===== src/rtl/intr_pkg.sv =====
// Shared types and helpers for the interrupt controller.
//   intr_state_e : handshake state (IDLE -> REQ -> SERVICE -> IDLE)
//   CAUSE_NONE   : cause value reported when no request is active
//   prio_enc()   : lowest set index + 1 of a source vector, 0 when empty
package intr_pkg;

    typedef enum logic [1:0] {
        IDLE    = 2'd0,
        REQ     = 2'd1,
        SERVICE = 2'd2
    } intr_state_e;

    localparam int         MAX_SRC    = 16;
    localparam logic [7:0] CAUSE_NONE = 8'd0;

    // Scans from the top so the lowest set index is the last one written.
    function automatic logic [7:0] prio_enc(input logic [MAX_SRC-1:0] vec);
        logic [7:0] cause;
        cause = CAUSE_NONE;
        for (int i = MAX_SRC - 1; i >= 0; i--) begin
            if (vec[i]) begin
                cause = 8'(i + 1);
            end
        end
        return cause;
    endfunction

endpackage


===== src/rtl/intr_timer.sv =====
// Free-running overflow timer feeding interrupt source 0.
// Ports:
//   i_clk, i_rst  : clock, synchronous active-high reset
//   i_en          : count enable
//   i_reload      : value loaded when the counter wraps from all-ones
//   o_ovf         : 1-cycle pulse, high in the cycle whose clock edge wraps
module intr_timer
    import intr_pkg::*;
#(
    parameter int TMR_W = 4
) (
    input  logic             i_clk,
    input  logic             i_rst,
    input  logic             i_en,
    input  logic [TMR_W-1:0] i_reload,
    output logic             o_ovf
);

    localparam logic [TMR_W-1:0] CNT_ONE = {{(TMR_W-1){1'b0}}, 1'b1};

    logic [TMR_W-1:0] r_cnt;
    logic             w_wrap;

    // The pulse coincides with the reload edge so the pending bit sets on the wrap itself.
    always_comb begin
        w_wrap = i_en & (&r_cnt);
    end

    // Counter: reload on wrap, otherwise count while enabled.
    always_ff @(posedge i_clk) begin
        if (i_rst) begin
            r_cnt <= '0;
        end else if (w_wrap) begin
            r_cnt <= i_reload;
        end else if (i_en) begin
            r_cnt <= r_cnt + CNT_ONE;
        end else begin
            r_cnt <= r_cnt;
        end
    end

    assign o_ovf = w_wrap;

endmodule


===== src/rtl/intr_ctrl.sv =====
// Interrupt controller between interrupt sources and the core trap logic.
// Latches pending bits (edge or level per source), masks them with the
// per-source enable and global enable, picks the lowest eligible index and
// runs a one-at-a-time req -> ack -> done handshake with the core.
// Build option: define INTR_TIMER_EN to attach an internal overflow timer to
// source 0 (src_irq[0] is then ignored); otherwise tmr_en/tmr_reload are unused.
// Ports:
//   i_clk, i_rst   : clock, synchronous active-high reset
//   i_src_irq      : raw source lines (synchronous to i_clk)
//   i_src_edge     : per-source mode, 1 = rising edge, 0 = level
//   i_src_en       : per-source enable
//   i_global_ie    : global interrupt enable
//   i_irq_ack      : pulse, core took the trap for o_irq_cause
//   i_irq_done     : pulse, core executed mret
//   o_irq_req      : interrupt request
//   o_irq_cause    : winning index + 1, 0 when no request
//   o_pending      : pending register image
//   i_tmr_en       : timer count enable
//   i_tmr_reload   : timer reload value
module intr_ctrl
    import intr_pkg::*;
#(
    parameter int N_SRC   = 4,
    parameter int CAUSE_W = 4,
    parameter int TMR_W   = 4
) (
    input  logic               i_clk,
    input  logic               i_rst,
    input  logic [N_SRC-1:0]   i_src_irq,
    input  logic [N_SRC-1:0]   i_src_edge,
    input  logic [N_SRC-1:0]   i_src_en,
    input  logic               i_global_ie,
    input  logic               i_irq_ack,
    input  logic               i_irq_done,
    output logic               o_irq_req,
    output logic [CAUSE_W-1:0] o_irq_cause,
    output logic [N_SRC-1:0]   o_pending,
    input  logic               i_tmr_en,
    input  logic [TMR_W-1:0]   i_tmr_reload
);

    localparam logic [N_SRC-1:0] SRC_ONE = {{(N_SRC-1){1'b0}}, 1'b1};

    intr_state_e        r_state;
    intr_state_e        w_state_next;
    logic [N_SRC-1:0]   r_pending;
    logic [N_SRC-1:0]   r_src_prev;
    logic [N_SRC-1:0]   r_sel;          // one-hot captured source
    logic [N_SRC-1:0]   w_sel_next;
    logic               r_irq_req;
    logic [CAUSE_W-1:0] r_irq_cause;
    logic [N_SRC-1:0]   w_edge_mode;
    logic [N_SRC-1:0]   w_set;
    logic [N_SRC-1:0]   w_elig;
    logic [N_SRC-1:0]   w_ack_clr;
    logic [N_SRC-1:0]   w_pend_next;

`ifdef INTR_TIMER_EN
    logic w_tmr_ovf;
    logic w_unused_src0;

    intr_timer #(.TMR_W(TMR_W)) u_timer (
        .i_clk    (i_clk),
        .i_rst    (i_rst),
        .i_en     (i_tmr_en),
        .i_reload (i_tmr_reload),
        .o_ovf    (w_tmr_ovf)
    );

    assign w_unused_src0 = i_src_irq[0] ^ r_src_prev[0];

    // Source 0 belongs to the timer: always edge-type, set only by overflow.
    always_comb begin
        w_edge_mode = {i_src_edge[N_SRC-1:1], 1'b1};
        w_set       = {i_src_irq[N_SRC-1:1] & ~r_src_prev[N_SRC-1:1], w_tmr_ovf};
    end
`else
    logic w_unused_tmr;

    assign w_unused_tmr = ^{i_tmr_en, i_tmr_reload};

    // All sources are external.
    always_comb begin
        w_edge_mode = i_src_edge;
        w_set       = i_src_irq & ~r_src_prev;
    end
`endif

    // Pending update: level sources mirror the line, edge sources latch rising
    // edges and clear on ack of the captured source; a same-cycle set wins.
    always_comb begin
        w_elig      = r_pending & i_src_en & {N_SRC{i_global_ie}};
        w_ack_clr   = '0;
        w_pend_next = r_pending;
        if ((r_state == REQ) && i_irq_ack) begin
            w_ack_clr = r_sel & w_edge_mode;
        end else begin
            w_ack_clr = '0;
        end
        for (int i = 0; i < N_SRC; i++) begin
            if (w_edge_mode[i]) begin
                w_pend_next[i] = w_set[i] | (r_pending[i] & ~w_ack_clr[i]);
            end else begin
                w_pend_next[i] = i_src_irq[i];
            end
        end
    end

    // Handshake next-state; the winner is captured once and held through REQ.
    always_comb begin
        w_state_next = r_state;
        w_sel_next   = r_sel;
        case (r_state)
            IDLE: begin
                if (|w_elig) begin
                    w_state_next = REQ;
                    w_sel_next   = w_elig & (~w_elig + SRC_ONE);  // isolate lowest set bit
                end else begin
                    w_state_next = IDLE;
                end
            end
            REQ: begin
                if (i_irq_ack) begin
                    w_state_next = SERVICE;
                end else if (~|(w_elig & r_sel)) begin
                    w_state_next = IDLE;  // captured source withdrawn before ack
                end else begin
                    w_state_next = REQ;
                end
            end
            SERVICE: begin
                if (i_irq_done) begin
                    w_state_next = IDLE;
                end else begin
                    w_state_next = SERVICE;
                end
            end
            default: begin
                w_state_next = IDLE;
                w_sel_next   = '0;
            end
        endcase
    end

    // State, pending and registered request outputs.
    always_ff @(posedge i_clk) begin
        if (i_rst) begin
            r_state     <= IDLE;
            r_sel       <= '0;
            r_pending   <= '0;
            r_src_prev  <= '0;
            r_irq_req   <= 1'b0;
            r_irq_cause <= CAUSE_W'(CAUSE_NONE);
        end else begin
            r_state    <= w_state_next;
            r_sel      <= w_sel_next;
            r_pending  <= w_pend_next;
            r_src_prev <= i_src_irq;
            if (w_state_next == REQ) begin
                r_irq_req   <= 1'b1;
                r_irq_cause <= CAUSE_W'(prio_enc(MAX_SRC'(w_sel_next)));
            end else begin
                r_irq_req   <= 1'b0;
                r_irq_cause <= CAUSE_W'(CAUSE_NONE);
            end
        end
    end

    assign o_irq_req   = r_irq_req;
    assign o_irq_cause = r_irq_cause;
    assign o_pending   = r_pending;

endmodule


===== config.mk =====
export PLATFORM = asap7
export DESIGN_NAME = intr_ctrl
export DESIGN_NICKNAME = d
export VERILOG_FILES = /design/src/rtl/intr_pkg.sv /design/src/rtl/intr_timer.sv /design/src/rtl/intr_ctrl.sv
export SDC_FILE = /design/constraint.sdc
export NUM_CORES = 1
export LEC_CHECK = 0
export ABC_AREA = 1
export BUFFER_PORTS_ARGS = -buffer_cell BUFx2_ASAP7_75t_R
export CAP_MARGIN = 20
export CORE_ASPECT_RATIO = 1.4
export CORE_MARGIN = 3
export CORE_UTILIZATION = 52
export CORNER = TC
export DETAILED_ROUTE_END_ITERATION = 10
export GPL_ROUTABILITY_DRIVEN = 0
export PLACE_DENSITY_LB_ADDON = 0.08
export SKIP_CTS_REPAIR_TIMING = 1
export SLEW_MARGIN = 20
export SYNTH_ARGS = -nofsm -noshare
export SYNTH_HDL_FRONTEND = slang
export SYNTH_SLANG_ARGS = --single-unit
export TNS_END_PERCENT = 5

===== constraint.sdc =====
# times in ps, capacitances in fF
create_clock -name i_clk -period 300 [get_ports i_clk]
set_input_delay 60 -clock i_clk [delete_from_list [all_inputs] [get_ports i_clk]]
set_output_delay 60 -clock i_clk [all_outputs]
set_load 2 [all_outputs]

==> summary.md, run 1 <==
| Metric | Value |
|---|---|
| Synthesis-to-layout area growth | `21.7%` |
| Via density per instance | `5.18` |
| Internal cell power | `0.000110 W` |
| DIE AREA | `127 um2` |
| Kind of critical path | `flip-flop to flip-flop` |
| Top-area cell type share of the netlist area | `0.347` |
| Capturing element type of the critical path | `flip-flop` |
| Min-delay worst type | `primary input to flip-flop` |
| Slew at the pin with the worst max-slew slack | `56.7 ps` |
| Commonest cells in the netlist | `INVx1, DFFHQNx1, NAND2x1` |
| CP Launch Type | `flip-flop` |
| Largest net degree at the start of global routing | `11` |
| Clock network latency to the later pin of the worst-skew pair | `46 ps` |
| Hold Vio Cnt, Final | `0` |
| Floorplan Core Area | `26.0 um2` |
| Setup total negative slack | `0 ps` |
| Max-slew violation count | `0` |
| Number of sinks on the clock net | `17` |
| Clock root buffer | `BUFx2` |
| Count of routing violations after the opening detailed-route iteration | `11` |
| Average cell area after synthesis | `0.121 um2` |
| Launch point of the critical path | `r_state[1]` |
| Primary FF master, synth | `DFFHQNx1` |
| Leakage power summed over all cells | `13.9 nW` |
| Clock tree from TritonCTS | `built` |
| Critical Path Fanout Max | `5` |
| Start point of the worst min-delay path | `i_src_irq[3]` |
| M2 global-route usage | `0.0390` |
| Clock tree skew after final layout | `4.41 ps` |
| Global-route usage over all layers | `0.0286` |
| Clock network power share | `0.298` |
| FP Rows | `22` |
| Clock slew at reported path FFs | `32 ps` |
| RR Startpoint | `r_state[1]` |
| Total number of vias | `969` |
| Number of port buffers | `24` |
| Final global-route overflow total | `0` |
| Worst endpoint required time | `334 ps` |
| Vias in the first global route | `1015` |
| Peak supply drop | `3270 uV` |
| Reg power frac | `0.474` |
| Number of stages on the worst hold path | `2` |
| Crit path largest cell delay | `70 ps` |
| Cell variety after synth | `24` |
| Yosys reg bits | `17` |
| Proportion of synthesized flip-flops having asynchronous set or reset | `0` |
| Proportion of synthesized chip area in sequential cells | `0.347` |
| Outcome | `finished, final reports clean` |
| Main area contributors after synthesis | `DFFHQNx1, NAND2x1, INVx1` |
| M3 usage | `0.0569` |
| Total nets after synthesis | `140` |
| Worst path most repeated cell | `NOR2x1` |
| Total power after layout | `0.000155 W` |
| Most frequent cell after synthesis | `INVx1` |
| Number of endpoints failing setup at the final stage | `0` |
| Final Routed Wirelength | `287 um` |
| Netlist area before placement | `14.3 um2` |
| Sw Share | `0.290` |
| Fmax achieved | `4.45 GHz` |
| Fraction of M4 tracks used by global routing | `0.0259` |
| Share of layout cells above drive strength 1 | `0.343` |
| Cell count after synthesis | `118` |
| Worst Reg2Reg Path Length in Cells | `7` |
| Htree depth | `1` |
| Crit path time final | `224 ps` |
| Placed wire-length estimate after detailed placement | `256 um` |
| Post-detailed-route DRC marker count | `0` |
| Fin crit share | `0.748` |
| Cell taking the most area after synthesis | `DFFHQNx1` |
| Y dimension of the die | `12.2 um` |
| Switching power | `0.0000450 W` |
| Logic gate share of total power | `0.227` |
| Number of max-capacitance violations reported | `0` |
| Num ports | `31` |
| RSZ-0062 raised after global routing | `false` |
| Number of buffers created by CTS | `3` |
| Power per standard cell area | `8920 nW/um2` |
| Initial core utilization | `0.549` |
| Count of inserted antenna diode cells | `0` |
| Normalized max-slew margin | `0.823` |
| Ordered cell list for the critical path | `AND2x2 -> INVx1 -> NOR2x1 -> AOI21x1 -> INVx1 -> NOR2x1 -> NOR2x1` |
| Per-cell routed wire length | `1.53 um` |
| Global-route wire length before repair | `457 um` |
| Most crowded layer after global routing | `M3` |
| Total of warnings raised by yosys | `1` |
| Nets@finish | `166` |
| Deepest clock path buffer count | `2` |
| Slowest cell on crit path | `DFFHQNx1` |
| First-pass iteration count of the detailed router | `2` |
| Horiz. Die Dim | `10.4 um` |
| Final ANT Viol Nets | `0` |
| Arrival time of the worst setup path | `259 ps` |
| Number of fillers in the final layout | `160` |
[per-layer routing]
metal  up-vias  wire length [um]  share of wire
M1         416                 -              -
M6           0                 0              0
M4          17                46           0.16
M7           -                 0              0
M2         488                75           0.26
M5           0                27          0.094
M3          48               137           0.48
[worst paths after layout]
kind                                        to  slack, ps
worst max-delay path            o_irq_cause[1]         76
worst min-delay path             r_src_prev[3]         30
worst max register to register  o_irq_cause[1]         76
worst min register to register        r_sel[3]         64
[stage by stage]
step | instances | instance area [um2] | hold slack [ps] | util | setup WS [ps]
after floorplan | 118 | 14.3 | 58.8 | - | 61.0
after global routing | 187 | 17.4 | 27.2 | 0.668 | 67.4
after CTS | 187 | 17.4 | 29.5 | 0.668 | 75.9
after detailed placement | 183 | 16.9 | 63.7 | 0.652 | 32.5
final | 187 | 17.4 | 30.1 | 0.668 | 75.5
after global placement | 183 | 16.9 | 62.2 | 0.652 | 34.3
[area by class of cell]
cell class,count,area [um2],share of cell area
clock buffer,4,0.423,0.0243
inverter,25,1.11,0.0638
multi-input combinational,72,7.80,0.449
sequential,17,4.96,0.285
tap,44,1.28,0.0739
tie,1,0.0437,0.00252
timing repair buffer,24,1.75,0.101
[state kept, by name, indices dropped and copies added, names as in the netlist]
signal and flops:
o_irq_req 1, o_pending 4, r_sel 4, r_state 1, o_irq_cause 3, r_src_prev 4
[critical path, delay by kind of cell, from the launching register on]
family,cells,cell delay (ps)
compound gates,1,24
buf+inv,2,38
flops,1,70
simple gates,4,80
[power groups by stage]
stage               sequential [W]  clock (W)  combinational (W)
floorplan                0.0000760          0          0.0000281
global placement         0.0000763          0          0.0000351
detailed placement       0.0000763          0          0.0000355
CTS                      0.0000735  0.0000468          0.0000357
global route             0.0000736  0.0000490          0.0000373
finish                   0.0000735  0.0000463          0.0000352
[logic make-up after synthesis]
family | synth area share
AOI/OAI and AO/OA | 0.237
xor gates and xnor gates | 0.0112
buffers and inverters | 0.103
DFF | 0.347
other | 0.00306
and+or+nand+nor | 0.298
[placed cells by master, fill, tap and decap left out, drive strengths merged, types with 2 or more instances in the layout]
| cell | n |
|---|---|
| BUF | 28 |
| INV | 25 |
| DFFHQN | 17 |
| NOR2 | 16 |
| NAND2 | 14 |
| AOI21 | 8 |
| AND2 | 5 |
| OAI21 | 5 |
| AO21 | 5 |
| OA211 | 4 |
| OA21 | 4 |
| NAND3 | 3 |
| OR3 | 2 |
Power figures use the tool's default switching activity.
==> run 2: changes to the inputs <==
--- a/config.mk
+++ b/config.mk
@@ -10,7 +10,7 @@
 export CAP_MARGIN = 20
 export CORE_ASPECT_RATIO = 1.4
 export CORE_MARGIN = 3
-export CORE_UTILIZATION = 52
+export CORE_UTILIZATION = 47
 export CORNER = TC
 export DETAILED_ROUTE_END_ITERATION = 10
 export GPL_ROUTABILITY_DRIVEN = 0
==> constraint.sdc (replaced) <==
# times in ps, capacitances in fF
create_clock -name i_clk -period 200 [get_ports i_clk]
set_input_delay 40 -clock i_clk [delete_from_list [all_inputs] [get_ports i_clk]]
set_output_delay 40 -clock i_clk [all_outputs]
set_load 2 [all_outputs]
==> run 2 against run 1 <==
The flow now finishes with violations (negative setup slack); non-clock buffer count rose by 26; sequential power rose by 50%; combinational power rose by 110%; power rose by 64%; cell count rose by 15%; register-to-register slack got worse by 86 ps; clock power rose by 52%.
==> summary.md, run 2 (synthesis results as in run 1) <==
| Metric | Value |
|---|---|
| Outcome | `finished, violations left` |
| Failing checks | `negative setup slack` |
| Peak supply drop | `7380 uV` |
| Via density per instance | `4.94` |
| Fmax achieved | `4.67 GHz` |
| Fin crit share | `1.07` |
| Htree depth | `1` |
| Setup total negative slack | `-61.7 ps` |
| Global-route wire length before repair | `502 um` |
| FF-to-FF End | `o_irq_cause[1]` |
| Floorplan Core Area | `28.5 um2` |
| Share of layout cells above drive strength 1 | `0.485` |
| DIE AREA | `133 um2` |
| Number of sinks on the clock net | `17` |
| RR Startpoint | `o_pending[1]` |
| Deepest clock path buffer count | `2` |
| Cell area after placement | `19.4 um2` |
| Power per standard cell area | `12400 nW/um2` |
| Start point of the worst min-delay path | `i_src_irq[2]` |
| Worst Reg2Reg Path Length in Cells | `7` |
| Setup slack, reg-to-reg | `-11 ps` |
| Worst endpoint required time | `160 ps` |
| Max-slew violation count | `0` |
| Commonest non-fill, non-tap cells in the layout | `BUFx3, BUFx2, INVx1` |
| Sw Share | `0.293` |
| Sequential Area | `4.96 um2` |
| FP Rows | `23` |
| Hold Crit Endpoint | `r_src_prev[2]` |
| Clock slew at reported path FFs | `34 ps` |
| Horiz. Die Dim | `10.7 um` |
| Number of fillers in the final layout | `177` |
| Placed wire-length estimate after detailed placement | `279 um` |
| First-pass iteration count of the detailed router | `3` |
| Clock network latency to the later pin of the worst-skew pair | `46 ps` |
| Internal cell power | `0.000180 W` |
| CP Launch Type | `flip-flop` |
| Nets@finish | `192` |
| Count of routing violations after the opening detailed-route iteration | `11` |
| Critical Path Fanout Max | `4` |
| Number of buffers created by CTS | `3` |
| Arrival time of the worst setup path | `174 ps` |
| Post-detailed-route DRC marker count | `0` |
| Total number of vias | `1062` |
| Finished Core Util | `0.718` |
| Number of max-capacitance violations reported | `0` |
| Leakage power summed over all cells | `19.3 nW` |
| Leading cell type in the layout, fill and taps excluded | `BUFx3` |
| Vias in the first global route | `1134` |
| Number of port buffers | `24` |
| Reg power frac | `0.432` |
| Number of endpoints failing setup at the final stage | `11` |
| RSZ-0062 raised after global routing | `true` |
| Final global-route overflow total | `0` |
| Setup ws final | `-13.9 ps` |
| Final ANT Viol Nets | `0` |
| Switching power | `0.0000744 W` |
| Largest net degree at the start of global routing | `11` |
| Fin Hold WS | `10.4 ps` |
| Capturing element type of the critical path | `primary output` |
| Crit path time final | `214 ps` |
| Clock root buffer | `BUFx2` |
| Kind of critical path | `flip-flop to primary output` |
| Total non-filler cell area in the finished layout | `20.5 um2` |
| Logic gate share of total power | `0.290` |
| Global-route usage over all layers | `0.0303` |
| Slew at the pin with the worst max-slew slack | `55.0 ps` |
| Clock network power share | `0.278` |
| Clock tree skew after final layout | `4.26 ps` |
| Worst-case setup slack after placement | `-40.3 ps` |
| Normalized max-slew margin | `0.828` |
| Clock tree from TritonCTS | `built` |
| Num ports | `31` |
| Min-delay worst type | `primary input to flip-flop` |
| Initial core utilization | `0.501` |
| Per-cell routed wire length | `1.49 um` |
| Synthesis-to-layout area growth | `43.4%` |
| Number of stages on the worst hold path | `2` |
| Count of inserted antenna diode cells | `0` |
| Hold Vio Cnt, Final | `0` |
| Final Routed Wirelength | `320 um` |
| Area used by multi-input combinational logic | `8.24 um2` |
| Y dimension of the die | `12.5 um` |
[run 2: cell count changes in the layout (fill, tap and decap cells not counted)]
cell,previous run,this run
AND2x2,5,4
AND2x4,0,1
BUFx2,27,23
BUFx3,0,26
BUFx6f,0,4
INVx1,24,21
INVx2,1,4
NAND2x1,13,11
NAND2x2,1,3
NAND3x1,3,1
NAND3x2,0,2
[run 2: layout make-up]
| cell class | count | area share |
|---|---|---|
| tie cells | 1 | 0.00214 |
| well taps | 46 | 0.0655 |
| multi-input cells | 72 | 0.402 |
| inverters | 25 | 0.0563 |
| repair buffers | 50 | 0.211 |
| flip-flops and latches | 17 | 0.242 |
| clock buffers | 4 | 0.0207 |
[run 2: power groups by stage]
stage / Combinational (W) / Clock (W) / Sequential [W]
global route: 0.0000776 / 0.0000738 / 0.000110
CTS: 0.0000699 / 0.0000708 / 0.000110
floorplan: 0.0000453 / 0 / 0.000114
global placement: 0.0000692 / 0 / 0.000114
detailed placement: 0.0000696 / 0 / 0.000114
finish: 0.0000737 / 0.0000705 / 0.000110
[run 2: per-stage QoR]
step | total power [W] | cells
final | 0.000254 | 215
after global routing | 0.000262 | 215
after CTS | 0.000251 | 211
after detailed placement | 0.000184 | 207
after global placement | 0.000183 | 207
after floorplan | 0.000160 | 118
[run 2: critical path, cell delays in order (launching register included)]
cell	delay [ps]
DFFHQNx1	70
INVx1	20
BUFx3	22
BUFx6f	16
[run 2: worst max-delay path by stage]
stage                endpoint        start  slack [ps]
2_1_floorplan  o_irq_cause[2]  i_global_ie          -9
3_3_place_gp   o_irq_cause[2]  i_global_ie         -36
4_1_cts             o_irq_req    o_irq_req         -18
6_report            o_irq_req    o_irq_req         -14
3_5_place_dp   o_irq_cause[2]  i_global_ie         -40
5_1_grt             o_irq_req    o_irq_req         -23
[run 2: metal layers]
metal | track usage | routed length [um] | vias to the layer above
M5 | 0.0169 | 23 | 0
M3 | 0.0634 | 163 | 37
M7 | 0 | 0 | -
M4 | 0.0213 | 36 | 17
M1 | - | - | 466
M2 | 0.0469 | 97 | 542
M6 | 0 | 0 | 0
